$ cat config.mk
export PLATFORM = ihp-sg13g2
export DESIGN_NAME = haar_stage_evaluator_flat
export DESIGN_NICKNAME = d
export VERILOG_FILES = /design/src/rtl/haar_stage_evaluator_pkg.sv /design/src/rtl/haar_stage_evaluator_if.sv /design/src/rtl/haar_stage_evaluator_accumulator.sv /design/src/rtl/haar_stage_evaluator.sv /design/src/flat_wrapper.sv
export SDC_FILE = /design/constraint.sdc
export NUM_CORES = 1
export LEC_CHECK = 0
export ABC_AREA = 1
export BUFFER_PORTS_ARGS = -buffer_cell sg13g2_buf_2
export CELL_PAD_IN_SITES_DETAIL_PLACEMENT = 2
export CELL_PAD_IN_SITES_GLOBAL_PLACEMENT = 2
export CORE_MARGIN = 25
export CORE_UTILIZATION = 30
export DETAILED_ROUTE_END_ITERATION = 8
export GPL_TIMING_DRIVEN = 0
export PLACE_DENSITY = 0.74
export SLEW_MARGIN = 20
export SYNTH_ARGS = -nofsm -noshare
export SYNTH_HDL_FRONTEND = slang
export SYNTH_SLANG_ARGS = --single-unit
$ cat constraint.sdc
create_clock -name clk -period 5.4 [get_ports clk]
set_input_delay 0.27 -clock clk [delete_from_list [all_inputs] [get_ports clk]]
set_output_delay 0.27 -clock clk [all_outputs]
set_load 0.02 [all_outputs]
$ cat src/rtl/haar_stage_evaluator_pkg.sv
// Shared definitions for the Haar cascade stage evaluator: FSM states,
// stage-memory word layout and default datapath widths.
package haar_stage_evaluator_pkg;

  typedef enum logic [3:0] {
    ST_IDLE,
    ST_RD_CNT_REQ,
    ST_RD_CNT,
    ST_RD_THR_REQ,
    ST_RD_THR,
    ST_FEAT_REQ,
    ST_FEAT_WAIT,
    ST_COMPARE,
    ST_SKIP,
    ST_DONE
  } state_t;

  // Per-stage word layout in the stage memory
  localparam int unsigned WORD_FEATURE_COUNT = 0;
  localparam int unsigned WORD_THRESHOLD     = 1;
  localparam int unsigned WORDS_PER_STAGE    = 2;

  // Feature count is an 8-bit unsigned field of the count word
  localparam int unsigned COUNT_WIDTH = 8;

  localparam int unsigned DEFAULT_DATA_WIDTH = 16;
  localparam int unsigned DEFAULT_ACC_WIDTH  = 24;

endpackage

$ cat src/rtl/haar_stage_evaluator_if.sv
// Stage-memory read bus and feature-evaluator handshake.
// master = stage evaluator side, slave = memory / feature evaluator side.
interface haar_stage_evaluator_if #(
  parameter int DATA_WIDTH = 16
);
  logic                  o_ren_database;
  logic                  o_ren_index;
  logic [DATA_WIDTH-1:0] i_db_data;
  logic                  o_feature_req;
  logic                  i_feature_valid;
  logic [DATA_WIDTH-1:0] i_feature_value;

  modport master (
    output o_ren_database,
    output o_ren_index,
    input  i_db_data,
    output o_feature_req,
    input  i_feature_valid,
    input  i_feature_value
  );

  modport slave (
    input  o_ren_database,
    input  o_ren_index,
    output i_db_data,
    input  o_feature_req,
    output i_feature_valid,
    output i_feature_value
  );
endinterface

$ cat src/rtl/haar_stage_evaluator_accumulator.sv
// Signed feature accumulator with clear and threshold comparison.
// pass is combinational: acc >= sign-extended threshold.
module haar_stage_accumulator #(
  parameter int DATA_WIDTH = 16,
  parameter int ACC_WIDTH  = 24
) (
  input  logic                  clk,
  input  logic                  reset,
  input  logic                  clear,
  input  logic                  add_en,
  input  logic [DATA_WIDTH-1:0] value,
  input  logic [DATA_WIDTH-1:0] threshold,
  output logic                  pass
);

  logic [ACC_WIDTH-1:0] acc;
  logic [ACC_WIDTH-1:0] value_ext;
  logic [ACC_WIDTH-1:0] threshold_ext;

  // Sign-extend feature value and threshold to the accumulator width
  always_comb begin
    value_ext     = {{(ACC_WIDTH-DATA_WIDTH){value[DATA_WIDTH-1]}}, value};
    threshold_ext = {{(ACC_WIDTH-DATA_WIDTH){threshold[DATA_WIDTH-1]}}, threshold};
    pass          = $signed(acc) >= $signed(threshold_ext);
  end

  // Accumulator register; clear wins over add, no saturation
  always_ff @(posedge clk or posedge reset) begin
    if (reset) begin
      acc <= '0;
    end else if (clear) begin
      acc <= '0;
    end else if (add_en) begin
      acc <= acc + value_ext;
    end
  end

endmodule

$ cat src/rtl/haar_stage_evaluator.sv
// Haar cascade stage evaluator: walks all stages for one window, reading
// count/threshold per stage, accumulating feature results and early-rejecting
// on the first failing stage. A reject skips the remaining stage-memory words
// so the memory address counter is back at word 0 for the next window.
module haar_stage_evaluator
  import haar_stage_evaluator_pkg::*;
#(
  parameter int NUM_STAGES      = 10,
  parameter int DATA_WIDTH      = 16,
  parameter int ACC_WIDTH       = 24,
  parameter int STAGE_IDX_WIDTH = 5
) (
  input  logic                       clk,
  input  logic                       reset,
  input  logic                       i_start,
  haar_stage_evaluator_if.master     bus,
  output logic                       o_busy,
  output logic                       o_done,
  output logic                       o_face_detected,
  output logic [STAGE_IDX_WIDTH-1:0] o_stage_index
);

  localparam int unsigned TOTAL_WORDS = NUM_STAGES * WORDS_PER_STAGE;
  localparam int unsigned WCNT_WIDTH  = $clog2(TOTAL_WORDS + 1);

  state_t state, state_nx;

  logic [WCNT_WIDTH-1:0]      word_cnt;
  logic [COUNT_WIDTH-1:0]     feat_remaining;
  logic [DATA_WIDTH-1:0]      threshold;
  logic [STAGE_IDX_WIDTH-1:0] stage_idx;
  logic                       face;

  logic ren_database;
  logic ren_index;
  logic feature_req;
  logic acc_clear;
  logic acc_add;
  logic acc_pass;
  logic last_feature;
  logic last_stage;

  assign last_feature = (feat_remaining == COUNT_WIDTH'(1));
  assign last_stage   = (stage_idx == STAGE_IDX_WIDTH'(NUM_STAGES - 1));

  haar_stage_accumulator #(
    .DATA_WIDTH (DATA_WIDTH),
    .ACC_WIDTH  (ACC_WIDTH)
  ) u_acc (
    .clk       (clk),
    .reset     (reset),
    .clear     (acc_clear),
    .add_en    (acc_add),
    .value     (bus.i_feature_value),
    .threshold (threshold),
    .pass      (acc_pass)
  );

  // Next-state and strobe decode
  always_comb begin
    state_nx     = state;
    ren_database = 1'b0;
    ren_index    = 1'b0;
    feature_req  = 1'b0;
    acc_clear    = 1'b0;
    acc_add      = 1'b0;
    case (state)
      ST_IDLE: begin
        if (i_start) state_nx = ST_RD_CNT_REQ;
      end
      ST_RD_CNT_REQ: begin
        ren_database = 1'b1;
        state_nx     = ST_RD_CNT;
      end
      ST_RD_CNT: begin
        ren_index = 1'b1;
        state_nx  = ST_RD_THR_REQ;
      end
      ST_RD_THR_REQ: begin
        ren_database = 1'b1;
        state_nx     = ST_RD_THR;
      end
      ST_RD_THR: begin
        ren_index = 1'b1;
        acc_clear = 1'b1;
        state_nx  = (feat_remaining == '0) ? ST_COMPARE : ST_FEAT_REQ;
      end
      ST_FEAT_REQ: begin
        feature_req = 1'b1;
        state_nx    = ST_FEAT_WAIT;
      end
      ST_FEAT_WAIT: begin
        if (bus.i_feature_valid) begin
          acc_add  = 1'b1;
          state_nx = last_feature ? ST_COMPARE : ST_FEAT_REQ;
        end
      end
      ST_COMPARE: begin
        if (acc_pass) state_nx = last_stage ? ST_DONE : ST_RD_CNT_REQ;
        else          state_nx = ST_SKIP;
      end
      ST_SKIP: begin
        // A reject on the last stage has already consumed every word,
        // so SKIP may legitimately issue no advance at all.
        if (word_cnt == WCNT_WIDTH'(TOTAL_WORDS)) begin
          state_nx = ST_DONE;
        end else begin
          ren_index = 1'b1;
          if (word_cnt == WCNT_WIDTH'(TOTAL_WORDS - 1)) state_nx = ST_DONE;
        end
      end
      ST_DONE: begin
        state_nx = ST_IDLE;
      end
      default: begin
        state_nx = ST_IDLE;
      end
    endcase
  end

  // State register and per-window datapath registers
  always_ff @(posedge clk or posedge reset) begin
    if (reset) begin
      state          <= ST_IDLE;
      word_cnt       <= '0;
      feat_remaining <= '0;
      threshold      <= '0;
      stage_idx      <= '0;
      face           <= 1'b0;
    end else begin
      state <= state_nx;
      case (state)
        ST_IDLE: begin
          if (i_start) begin
            face      <= 1'b0;
            stage_idx <= '0;
            word_cnt  <= '0;
          end
        end
        ST_RD_CNT: begin
          feat_remaining <= bus.i_db_data[COUNT_WIDTH-1:0];
        end
        ST_RD_THR: begin
          threshold <= bus.i_db_data;
        end
        ST_FEAT_WAIT: begin
          if (bus.i_feature_valid) feat_remaining <= feat_remaining - COUNT_WIDTH'(1);
        end
        ST_COMPARE: begin
          if (acc_pass) begin
            if (last_stage) face      <= 1'b1;
            else            stage_idx <= stage_idx + STAGE_IDX_WIDTH'(1);
          end else begin
            face <= 1'b0;
          end
        end
        default: ;
      endcase
      if (ren_index) word_cnt <= word_cnt + WCNT_WIDTH'(1);
    end
  end

  assign bus.o_ren_database = ren_database;
  assign bus.o_ren_index    = ren_index;
  assign bus.o_feature_req  = feature_req;
  assign o_busy             = (state != ST_IDLE) && (state != ST_DONE);
  assign o_done             = (state == ST_DONE);
  assign o_face_detected    = face;
  assign o_stage_index      = stage_idx;

endmodule

$ cat src/flat_wrapper.sv
// flat-port wrapper written by rule: the top's interface ports become plain ports
module haar_stage_evaluator_flat import haar_stage_evaluator_pkg::*;
#(
  parameter int NUM_STAGES      = 10,
  parameter int DATA_WIDTH      = 16,
  parameter int ACC_WIDTH       = 24,
  parameter int STAGE_IDX_WIDTH = 5
)
  (clk, reset, i_start, o_busy, o_done, o_face_detected, o_stage_index, bus_o_ren_database, bus_o_ren_index, bus_i_db_data, bus_o_feature_req, bus_i_feature_valid, bus_i_feature_value);
  haar_stage_evaluator_if #(.DATA_WIDTH(DATA_WIDTH)) bus_i ();
  input  logic clk;
  input  logic reset;
  input  logic i_start;
  output logic o_busy;
  output logic o_done;
  output logic o_face_detected;
  output logic [STAGE_IDX_WIDTH-1:0] o_stage_index;
  output wire logic [$bits(bus_i.o_ren_database)-1:0] bus_o_ren_database;
  output wire logic [$bits(bus_i.o_ren_index)-1:0] bus_o_ren_index;
  input wire logic [$bits(bus_i.i_db_data)-1:0] bus_i_db_data;
  output wire logic [$bits(bus_i.o_feature_req)-1:0] bus_o_feature_req;
  input wire logic [$bits(bus_i.i_feature_valid)-1:0] bus_i_feature_valid;
  input wire logic [$bits(bus_i.i_feature_value)-1:0] bus_i_feature_value;
  assign bus_o_ren_database = bus_i.o_ren_database;
  assign bus_o_ren_index = bus_i.o_ren_index;
  assign bus_i.i_db_data = bus_i_db_data;
  assign bus_o_feature_req = bus_i.o_feature_req;
  assign bus_i.i_feature_valid = bus_i_feature_valid;
  assign bus_i.i_feature_value = bus_i_feature_value;
  haar_stage_evaluator #(.NUM_STAGES(NUM_STAGES), .DATA_WIDTH(DATA_WIDTH), .ACC_WIDTH(ACC_WIDTH), .STAGE_IDX_WIDTH(STAGE_IDX_WIDTH)) u_core (.clk(clk), .reset(reset), .i_start(i_start), .bus(bus_i), .o_busy(o_busy), .o_done(o_done), .o_face_detected(o_face_detected), .o_stage_index(o_stage_index));
endmodule
# Word level (Yosys, flattened, before mapping)
# Index checks and enable logic that the tools add are counted.
[word_totals]
inputBits = 36
elab_cells = 78
regBits = 63
[classes]
reduce_logical = 16
eq_ne = 20
add_sub_neg = 4
order_cmp = 1
n_mux = 30
[op_table]
columns = ["cell", "n"]
rows = [
  ["$mux 24", 2],
  ["$pmux 4 s9", 1],
  ["$mux 5", 5],
  ["$add 24x24->24", 1],
  ["$ge 24x16->1", 1],
  ["$mux 4", 6],
  ["$eq 4x3->1 const B", 4],
  ["$pmux 8 s2", 1],
  ["$add 5x1->5 const B", 2],
  ["$eq 5x5->1 const B", 2],
  ["$pmux 5 s2", 1],
  ["$reduce_bool 2->1", 5],
  ["$mux 1", 9],
  ["$eq 4x2->1 const B", 2],
  ["$eq 4x4->1 const B", 2],
  ["$eq 8x1->1 const B", 1],
  ["$logic_not 8->1", 1],
  ["$mux 8", 1],
  ["$sub 8x1->8 const B", 1],
  ["$ne 2x2->1 const B", 3],
  ["$reduce_and 3->1", 2],
  ["$eq 5x4->1 const B", 1],
  ["$eq 4x1->1 const B", 1],
  ["$logic_not 4->1", 1],
  ["other kinds (11)", 15],
]

# Longest topological paths before layout
# Gate-level depths: netlist of run 1.
[depth]
ltp_word = 5
ltp_mapped = 25
depth_no_buf = 25

# Cells and area by module
# A second synthesis of run 1 with hierarchy kept.
[unflattened]
cells_unflattened = 608
area_unflattened_um2 = 7852.3
[by_module_without_submodules]
columns = ["mod", "cells_each", "instances", "area_each_um2"]
rows = [
  ["haar_stage_accumulator", 361, 1, 4071.1],
  ["haar_stage_evaluator", 247, 1, 3781.2],
]

# Worst setup path before layout of run 1
# OpenSTA, ideal clock, no wires.
[synth_timing]
kind = "input port to flip-flop"
startpoint = "in bus_i_feature_value[0]"
endpoint = "reg u_core.u_acc.acc[23]"
arrival_ns = 1.853
setup_time_ns = 0.118
t_required_ns = 5.282
setup_slack_ns = 3.429
path_stages = 23
path_cell_list = "nand2_2 o21ai_1 nand2_2 nand2_2 nand2_2 nand3_1 nand3_1 nand2_2 nand3_1 nand2_2 nand3_1 nand2_2 nand3_1 nand2_2 nand3_1 nand2_2 nand3_1 nand2_2 nand3_1 nand2_2 nand2_2 nand2b_2 nor2b_2"
[synth_between]
elab_chain_cells = 3
[synth_lines]
columns = ["item", "line_no", "rtl"]
rows = [
  ["start: declaration", "flat_wrapper.sv:23", "input wire logic [$bits(bus_i.i_feature_value)-1:0] bus_i_feature_value;"],
  ["$add 24x24->24", "haar_stage_evaluator_accumulator.sv:34", "acc <= acc + value_ext;"],
  ["$mux 24", "haar_stage_evaluator_accumulator.sv:33", "end else if (add_en) begin"],
  ["$mux 24", "haar_stage_evaluator_accumulator.sv:31", "end else if (clear) begin"],
  ["end signal: assignment", "haar_stage_evaluator_accumulator.sv:34", ""],
  ["end: declaration", "haar_stage_evaluator_accumulator.sv:16", "logic [ACC_WIDTH-1:0] acc;"],
]
# No other way between the ends. The select of a mux whose other input is x is not followed.
# A chain may end at the register's enable or synchronous reset.

# Worst setup path in the final report of run 1
[layout_timing]
startpoint = "reg u_core.state[3]"
endpoint = "reg u_core.u_acc.acc[4]"
[layout_between]
elab_chain_cells = 3
[layout_lines]
columns = ["item", "line_no", "rtl"]
rows = [
  ["start: declaration", "haar_stage_evaluator.sv:26", "state_t state, state_nx;"],
  ["start signal: assignment", "haar_stage_evaluator.sv:131", "state <= state_nx;"],
  ["$eq 4x3->1", "haar_stage_evaluator.sv:67", "case (state)"],
  ["$mux 1", "haar_stage_evaluator.sv:67", ""],
  ["$mux 24 or $reduce_bool 2->1 (tied branches)", "n/a", ""],
]
# Parallel ways exist; a longest one is shown, timed or not.

==> results of run 1 <==
## report_power, final
| part | switching, mW | total [mW] | internal [mW] |
|---|---|---|---|
| clock | 0.178 | 0.622 | 0.443 |
| combinational | 0.515 | 0.820 | 0.305 |
| sequential | 0.103 | 1.02 | 0.917 |
## area by class of cell
type                       instances  area (sq um)
fill                            1753         15500
multi-input combinational        402          3670
sequential                        63          3090
clock buffer                      17           749
timing repair buffer              65           553
inverter                          96           528
buffer                            12           112
clock inverter                     1          5.44
## final timing paths
path                                                    end  cells after the start
hold reg to reg             u_core.threshold[8]$_DFFE_PP0P_                      2
hold / removal             u_core.threshold[15]$_DFFE_PP0P_                      3
max in group asynchronous       u_core.state[0]$_DFFE_PP0P_                      5
setup / recovery            u_core.u_acc.acc[4]$_DFFE_PP0P_                     13
min in group asynchronous  u_core.u_acc.acc[19]$_DFFE_PP0P_                      3
setup reg to reg            u_core.u_acc.acc[4]$_DFFE_PP0P_                     13
## state kept, by name, indices dropped and copies added (netlist names)
name                    flops
u_core.threshold           16
u_core.feat_remaining       8
u_core.o_face_detected      1
u_core.o_stage_index        5
u_core.word_cnt             5
u_core.u_acc.acc           24
u_core.state                4
## cells by family after synthesis
kind of cell | Yosys count | synth area share [%]
AO/OA/AOI/OAI | 119 | 15.0
XOR/XNOR | 16 | 3.14
buffers and inverters | 108 | 8.66
flip-flops | 63 | 41.7
multiplexers | 5 | 1.23
AND/OR/NAND/NOR | 262 | 30.3
## through the flow
step / worst slack (ns) / cells / hold slack [ns] / util, %
floorplan: 3.43 / 573 / 0.277 / -
global placement: 3.04 / 618 / 0.291 / 32.2
detailed placement: 2.91 / 638 / 0.298 / 32.8
CTS: 2.98 / 656 / 0.138 / 35.9
global route: 2.70 / 656 / 0.139 / 35.9
finish: 3.08 / 656 / 0.155 / 35.9
## layer usage
layer,vias to the layer above,track usage (%),share of wire (%),routed length [microns]
Metal1,2059,-,-,-
Metal2,1786,14.4,55,9890
Metal3,35,9.27,43,7730
Metal4,0,0.208,2.1,373
Metal5,-,0,0,0
## worst reg2reg max path, delay by kind of cell (launching register included)
family / cells / stage delay [ns]
buf+inv: 8 / 1.30
simple gates: 4 / 0.58
flops: 1 / 0.21
compound gates: 1 / 0.10
## cell usage in the layout, fill, tap and decap left out, types with 3 or more instances in the layout
master,count
nand3b_1,11
nor4_1,5
nand2_2,19
o21ai_1,64
nor3_1,7
nand3_1,33
nand4_1,3
nand2_1,95
a22oi_1,14
xnor2_1,7
a21oi_1,40
mux2_1,5
buf_1,29
inv_1,96
nor2_1,55
xor2_1,9
buf_16,16
nand2b_1,15
nand2b_2,7
dfrbpq_1,63
nor2b_1,7
buf_2,46
==> results.sh, run 1 <==
export IMPL_cts_buffer_depth=2
export IMPL_drive_above_1_share_pct=14.5
export IMPL_placedInstanceArea_sq_um=7950
export IMPL_yosys_area_top_type="dfrbpq_1"
export IMPL_vias_per_cell=5.91
export IMPL_start_util_pct=30.5
export IMPL_cts_root_buffer_cell="buf_8"
export IMPL_maxSlewHeadroom_pct=89.2
export IMPL_skew_ns=0.0158
export IMPL_antenna_found_initial=0
export IMPL_synth_area_leaders="dfrbpq_1 (42%), nand2_1 (9.3%), o21ai_1 (7.8%)"
export IMPL_place_congestion=0.483
export IMPL_rsz0062_at_grt="no"
export IMPL_synthesis_area_sq_um=7400
export IMPL_drt_total_wl_mm=18.0
export IMPL_crit_path_end_kind="flop"
export IMPL_worstPathMaxFanout=8
export IMPL_crit_top_cell="buf_1"
export IMPL_worst_path_buf_inv=8
export IMPL_path_delay_family="buffers and inverters"
export IMPL_tapCellCount=0
export IMPL_synth_seq_cells=63
export IMPL_rows=41
export IMPL_dp_hpwl_mm=14.6
export IMPL_arrival_ns=2.49
export IMPL_numPortBuffers=45
export IMPL_reg2reg_slack_ns=3.08
export IMPL_max_freq_mhz=430
export IMPL_violations="fanout limit"
export IMPL_critPathMaxStageDelay_ns=0.23
export IMPL_startpoint_type="flop"
export IMPL_layout_nets=693
export IMPL_synth_fp_nets=609
export IMPL_grt_max_degree=17
export IMPL_ios=47
export IMPL_p_leak_nw=995
export IMPL_die_h_microns=207
export IMPL_synth_distinct_cells=28
export IMPL_hold_viol=0
export IMPL_drc=0
export IMPL_ys_top_cells_by_count="inv_1 (95), nand2_1 (95), o21ai_1 (64)"
export IMPL_period_share_pct=43.0
export IMPL_synthDominantCellAreaShare_pct=41.7
export IMPL_cts_buffers=17
export IMPL_r2r_start="u_core.state[3]$_DFFE_PP0P_"
export IMPL_clk_pin_slew_worst_paths_ns=0.03
export IMPL_power_density_nw_per_um2=283
export IMPL_ir_worst_vdd_v=0.00543
export IMPL_core_area_sq_um=24300
export IMPL_cts_resized=0
export IMPL_cts_tree="done"
export IMPL_grt_pass1_vias=4331
export IMPL_setup_tns_ns=0
export IMPL_first_pass_iters=4
export IMPL_grt_pass1_wl_mm=28.5
export IMPL_ys_warn_count=1
export IMPL_synth_ff_type="dfrbpq_1"
export IMPL_drv_slew=0
export IMPL_clk_latency_ns=0.30
export IMPL_clock_sinks=63
export IMPL_syn_avg_cell_area_sq_um=12.9
export IMPL_dieArea_sq_um=42900
export IMPL_antenna_left=0
export IMPL_crit_path_cell_trace="inv_1 -> nand3_1 -> nor2_1 -> nand2_1 -> buf_1 -> inv_4 -> buf_1 -> nor2_2 -> inv_1 -> buf_1 -> buf_1 -> buf_1 -> o21ai_1"
export IMPL_synth_seq_area_share_pct=41.7
export IMPL_crit_type="reg -> reg"
export IMPL_syn_inst=573
export IMPL_drv_cap=0
export IMPL_slowest_stage="buf_1"
export IMPL_critPathRequiredTime_ns=5.57
export IMPL_area_growth_synth_to_final_pct=17.7
export IMPL_status="finished, violations left"
export IMPL_grtUsageTotal_pct=5.83
export IMPL_hold_class="in -> reg"
export IMPL_ctsHoldBuffers=0
export IMPL_tightest_slew_ns=0.270
export IMPL_postCtsSetupBuffers=0
export IMPL_overflow=0
export IMPL_min_period_ns=2.32
export IMPL_drv_fanout=1
export IMPL_dr_first_iter_drc_count=110
export IMPL_ctsHtreeMaxLevel=4
export IMPL_cp_startpoint="u_core.state[3]$_DFFE_PP0P_"
export IMPL_postLayoutCellArea_sq_um=8710
export IMPL_routedWlPerCell_microns=27.4
export IMPL_die_w_microns=207
export IMPL_dr_total_vias=3880
export IMPL_holdCritStartpoint="bus_i_db_data[15]"
export IMPL_setup_violations_final=0
export IMPL_power_total_mw=2.46
export IMPL_antennaDiodeCount=0
Power figures use the tool's default switching activity.
==> run 2, diff against run 1 <==
clock period = 2.4 ns   (was 5.4 ns; I/O delays follow)
==> run 2 against run 1 <==
The flow finishes with violations (fanout limit, setup timing). Sequential share of layout area fell by 1.1 points. Routed wire length grew 5.1%. Via count up 3.5%. Utilization is 1.2 points higher. Power rose by 130%. Non-clock buffer count up 32. Largest power group unchanged. Clock power grew 130%. Global-route usage barely moved.
==> results.sh, run 2 (same netlist as run 1, synthesis figures left out) <==
export IMPL_status="finished, violations left"
export IMPL_violations="fanout limit, setup timing"
export IMPL_die_w_microns=207
export IMPL_drt_total_wl_mm=18.9
export IMPL_antenna_found_initial=0
export IMPL_start_util_pct=30.5
export IMPL_drv_slew=0
export IMPL_ios=47
export IMPL_layout_nets=725
export IMPL_placedInstanceArea_sq_um=7950
export IMPL_skew_ns=0.0161
export IMPL_startpoint_type="flop"
export IMPL_max_freq_mhz=403
export IMPL_final_common_cell="inv_1"
export IMPL_grt_pass1_wl_mm=28.6
export IMPL_core_area_sq_um=24300
export IMPL_hold_class="in -> reg"
export IMPL_power_total_mw=5.64
export IMPL_drv_cap=0
export IMPL_grt_max_degree=17
export IMPL_crit_type="reg -> reg"
export IMPL_cts_tree="done"
export IMPL_setup_ws_ns=-0.0838
export IMPL_rsz0062_at_grt="yes"
export IMPL_crit_top_cell="buf_1"
export IMPL_tapCellCount=0
export IMPL_vias_per_cell=5.83
export IMPL_dp_hpwl_mm=14.6
export IMPL_cts_root_buffer_cell="buf_8"
export IMPL_hold_viol=0
export IMPL_numPortBuffers=45
export IMPL_dr_first_iter_drc_count=116
export IMPL_fill_cells=1740
export IMPL_grt_pass1_vias=4351
export IMPL_routedWlPerCell_microns=27.5
export IMPL_p_leak_nw=982
export IMPL_place_congestion=0.483
export IMPL_drv_fanout=1
export IMPL_min_period_ns=2.48
export IMPL_dr_total_vias=4014
export IMPL_setup_violations_final=1
export IMPL_multi_input_area_sq_um=3670
export IMPL_antenna_left=0
export IMPL_drc=0
export IMPL_largest_registers="u_core.u_acc.acc: 24 flops, u_core.threshold: 16 flops, u_core.feat_remaining: 8 flops"
export IMPL_final_cell_mix="inv_1 (96), nand2_1 (94), o21ai_1 (64)"
export IMPL_postLayoutCellArea_sq_um=8980
export IMPL_overflow=0
export IMPL_dieArea_sq_um=42900
export IMPL_rows=41
export IMPL_power_density_nw_per_um2=627
export IMPL_drive_above_1_share_pct=14.5
export IMPL_largest_register_ffs=24
export IMPL_first_pass_iters=4
export IMPL_critPathMaxStageDelay_ns=0.20
export IMPL_slowest_stage="dfrbpq_1"
export IMPL_cts_buffer_depth=2
export IMPL_area_growth_synth_to_final_pct=21.5
export IMPL_dp_slack_ns=0.0165
export IMPL_cts_buffers=17
export IMPL_clock_sinks=63
export IMPL_critPathRequiredTime_ns=2.57
export IMPL_clk_pin_slew_worst_paths_ns=0.03
export IMPL_die_h_microns=207
export IMPL_tightest_slew_ns=0.269
export IMPL_ctsHtreeMaxLevel=4
export IMPL_maxSlewHeadroom_pct=89.3
export IMPL_ir_worst_vdd_v=0.0165
export IMPL_antennaDiodeCount=0
export IMPL_top_register="u_core.u_acc.acc"
export IMPL_arrival_ns=2.65
export IMPL_crit_path_end_kind="flop"
export IMPL_clk_latency_ns=0.30
export IMPL_grtUsageTotal_pct=5.84
export IMPL_worstPathMaxFanout=3
export IMPL_period_share_pct=103
export IMPL_regArea_sq_um=3090
[run 2: changes by cell type in the layout (fill, tap and decap cells not counted)]
cell | previous run | this run
dfrbpq_1 | 63 | 62
dfrbpq_2 | 0 | 1
nand2_1 | 95 | 94
buf_2 | 46 | 49
nand2_2 | 19 | 20
dlygate4sd3_1 | 0 | 4
buf_1 | 29 | 54
[run 2: layer usage]
layer | share of wire [%] | wire (microns) | global-route usage, %
Metal3 | 42 | 7860 | 9.30
Metal5 | 0 | 0 | 0
Metal2 | 56 | 10700 | 14.4
Metal4 | 2.2 | 407 | 0.208
[run 2: final timing paths]
kind | startpoint | end | slack [ns] | cells after the start
setup reg to reg | u_core.u_acc.acc[0]$_DFFE_PP0P_ | u_core.u_acc.acc[8]$_DFFE_PP0P_ | -0.08 | 28
setup / recovery | u_core.u_acc.acc[0]$_DFFE_PP0P_ | u_core.u_acc.acc[8]$_DFFE_PP0P_ | -0.08 | 28
hold reg to reg | u_core.threshold[8]$_DFFE_PP0P_ | u_core.threshold[8]$_DFFE_PP0P_ | 0.31 | 2
hold / removal | bus_i_db_data[8] | u_core.threshold[8]$_DFFE_PP0P_ | 0.02 | 3
max in group asynchronous | reset | u_core.state[0]$_DFFE_PP0P_ | 1.53 | 5
min in group asynchronous | reset | u_core.u_acc.acc[19]$_DFFE_PP0P_ | 0.30 | 3
[run 2: power by group]
group          switching (mW)  internal (mW)  total, mW
clock network           0.405          0.997       1.40
logic                    1.20          0.731       1.93
registers               0.235           2.06       2.30
[run 2: critical path, delay by kind of cell, from the launching register on]
kind / cells / cell delay (ns)
flops: 1 / 0.20
simple gates: 11 / 0.81
compound gates: 2 / 0.25
buf+inv: 15 / 1.10
[run 2: cell type report]
type                            count  share of cell area (%)
Clock inverter                      1                  0.0606
Clock buffer                       17                    8.34
Inverter                           96                    5.88
Multi-Input combinational cell    402                    40.9
Timing Repair Buffer               97                    9.19
Sequential cell                    63                    34.4
Buffer                             12                    1.27
[run 2: repair_timing]
action	4_1_cts	5_1_grt
hold buffers	4	0
setup buffers	0	28
gates cloned	0	0
setup endpoints to repair	7	12
pin swaps	0	4
resized for setup	1	4
hold endpoints to repair	4	0
[run 2: stage by stage]
step | hold WS (ns) | TNS (ns) | util, % | cells
3_5_place_dp | 0.298 | 0 | 32.8 | 638
3_3_place_gp | 0.291 | 0 | 32.2 | 618
5_1_grt | 0.00736 | -0.342 | 37.0 | 688
6_report | 0.0232 | -0.0838 | 37.0 | 688
4_1_cts | 0.00312 | 0 | 36.2 | 660
2_1_floorplan | 0.223 | 0 | - | 573
==> run 3, diff against run 2 <==
CORE_UTILIZATION = 37   (was 30)
PLACE_DENSITY = 0.88   (was 0.74)
==> run 3 against run 2 <==
The flow still finishes with violations (fanout limit, setup timing). Sequential power is essentially flat. Via count grew 15%. Sequential cell count is the same. Sequential share of layout area shrank 0.97 points. Power grew 6.6%. Worst setup slack lost 0.071 ns. Critical path type unchanged. Critical endpoint is now u_core.u_acc.acc[22]$_DFFE_PP0P_. Largest power group unchanged.
==> results.sh, run 3 (same netlist as run 1, synthesis figures left out) <==
export IMPL_skew_ns=0.00755
export IMPL_r2r_start="u_core.u_acc.acc[0]$_DFFE_PP0P_"
export IMPL_cp_endpoint="u_core.u_acc.acc[22]$_DFFE_PP0P_"
export IMPL_routedWlPerCell_microns=33.3
export IMPL_critPathMaxStageDelay_ns=0.20
export IMPL_dp_cells=638
export IMPL_drt_total_wl_mm=24.2
export IMPL_drv_fanout=1
export IMPL_layout_nets=764
export IMPL_cp_startpoint="u_core.u_acc.acc[0]$_DFFE_PP0P_"
export IMPL_clk_pin_slew_worst_paths_ns=0.03
export IMPL_die_h_microns=191
export IMPL_crit_path_end_kind="flop"
export IMPL_first_pass_iters=4
export IMPL_drive_above_1_share_pct=13.9
export IMPL_wl_metal2_mm=14.1
export IMPL_grt_pass1_wl_mm=30.3
export IMPL_clk_latency_ns=0.30
export IMPL_crit_top_cell="nand2_2"
export IMPL_ir_worst_vdd_v=0.0206
export IMPL_dr_wl_metal4_mm=1.33
export IMPL_status="finished, violations left"
export IMPL_tightest_slew_ns=0.309
export IMPL_cts_tree="done"
export IMPL_critPathRequiredTime_ns=2.57
export IMPL_multi_input_area_sq_um=3670
export IMPL_power_density_nw_per_um2=649
export IMPL_r2r_cells=25
export IMPL_cts_root_buffer_cell="buf_8"
export IMPL_dp_slack_ns=0.0273
export IMPL_worstPathMaxFanout=4
export IMPL_p_leak_nw=686
export IMPL_ios=47
export IMPL_final_common_cell="inv_1"
export IMPL_grt_pass1_vias=4411
export IMPL_ctsHtreeMaxLevel=4
export IMPL_die_w_microns=191
export IMPL_core_area_sq_um=19700
export IMPL_drv_slew=0
export IMPL_place_congestion=0.487
export IMPL_overflow=0
export IMPL_antennaDiodeCount=0
export IMPL_hold_viol=0
export IMPL_largest_register_ffs=24
export IMPL_area_growth_synth_to_final_pct=25.1
export IMPL_hold_depth=2
export IMPL_dr_total_vias=4633
export IMPL_final_cell_mix="inv_1 (96), buf_1 (95), nand2_1 (94)"
export IMPL_rsz0062_at_grt="yes"
export IMPL_dp_hpwl_mm=14.6
export IMPL_grt_max_degree=17
export IMPL_antenna_left=0
export IMPL_period_share_pct=106
export IMPL_setup_violations_final=7
export IMPL_reg2reg_slack_ns=-0.15
export IMPL_drv_cap=0
export IMPL_fin_cells=727
export IMPL_arrival_ns=2.73
export IMPL_top_register="u_core.u_acc.acc"
export IMPL_largest_registers="u_core.u_acc.acc: 24 flops, u_core.threshold: 16 flops, u_core.feat_remaining: 8 flops"
export IMPL_clock_sinks=63
export IMPL_setup_ws_ns=-0.155
export IMPL_crit_type="reg -> reg"
export IMPL_hold_class="in -> reg"
export IMPL_startpoint_type="flop"
export IMPL_maxSlewHeadroom_pct=87.7
export IMPL_drc=0
export IMPL_r2r_end="u_core.u_acc.acc[22]$_DFFE_PP0P_"
export IMPL_rows=37
export IMPL_start_util_pct=37.6
export IMPL_min_period_ns=2.55
export IMPL_max_freq_mhz=391
export IMPL_slowest_stage="dfrbpq_2"
export IMPL_regArea_sq_um=3090
export IMPL_fill_cells=1360
export IMPL_cts_buffers=17
export IMPL_antenna_found_initial=0
export IMPL_cts_buffer_depth=2
export IMPL_vias_per_cell=6.37
export IMPL_grtUsageTotal_pct=7.29
export IMPL_dieArea_sq_um=36600
export IMPL_dr_first_iter_drc_count=263
export IMPL_dr_wl_metal3_mm=8.79
export IMPL_violations="fanout limit, setup timing"
export IMPL_tapCellCount=0
export IMPL_numPortBuffers=45
## run 3: worst min-delay path by stage
stage | end | from | slack, ns
floorplan | u_core.u_acc.acc[0]$_DFFE_PP0P_ | bus_i_feature_value[0] | 0.22
global placement | u_core.threshold[2]$_DFFE_PP0P_ | u_core.threshold[2]$_DFFE_PP0P_ | 0.29
detailed placement | u_core.threshold[2]$_DFFE_PP0P_ | u_core.threshold[2]$_DFFE_PP0P_ | 0.30
CTS | u_core.threshold[5]$_DFFE_PP0P_ | bus_i_db_data[5] | 0.003
global route | u_core.threshold[12]$_DFFE_PP0P_ | bus_i_db_data[12] | 0.01
finish | u_core.threshold[12]$_DFFE_PP0P_ | bus_i_db_data[12] | 0.02
## run 3: per-stage QoR
step           util [%]  instance area, sq um  TNS (ns)  total power [mW]  hold slack [ns]
2_1_floorplan         -                  7400         0              3.57            0.223
4_1_cts            44.5                  8750         0              5.63          0.00297
3_3_place_gp       39.7                  7810         0              3.99            0.291
6_report           47.0                  9250    -0.588              6.01           0.0212
3_5_place_dp       40.4                  7950         0              4.16            0.298
5_1_grt            47.0                  9250     -2.90              6.36           0.0106
## run 3: where the power goes
part	internal [mW]	switching (mW)
Combinational	0.816	1.43
Sequential	2.07	0.264
Clock	0.998	0.431
## run 3: worst max-delay path, delay by kind of cell (launching register included)
kind	cells	cell delay (ns)
AND/OR/NAND/NOR	24	2.05
AO/OA/AOI/OAI	1	0.19
flip-flops	1	0.20
## run 3: cell type report
type | count | share of cell area (%)
clock buffers | 17 | 8.10
clock inverters | 1 | 0.0588
repair buffers | 136 | 11.8
plain buffers | 12 | 1.24
multi-input cells | 402 | 39.7
flip-flops and latches | 63 | 33.4
inverters | 96 | 5.71
## run 3: repair_timing
item / 4_1_cts / 5_1_grt
setup buffers: 1 / 69
endpoints found under the setup margin: 2 / 14
hold endpoints to repair: 2 / 0
pin swaps: 1 / 6
hold buffers: 2 / 0
gates resized for setup: 1 / 5
## run 3: layer usage
layer	GRT usage [%]	vias to the layer above	part of all wire, %
Metal4	0.122	2	5.5
Metal3	10.4	132	36
Metal2	19.7	2284	58
Metal5	0	-	0.021
Metal1	-	2215	-
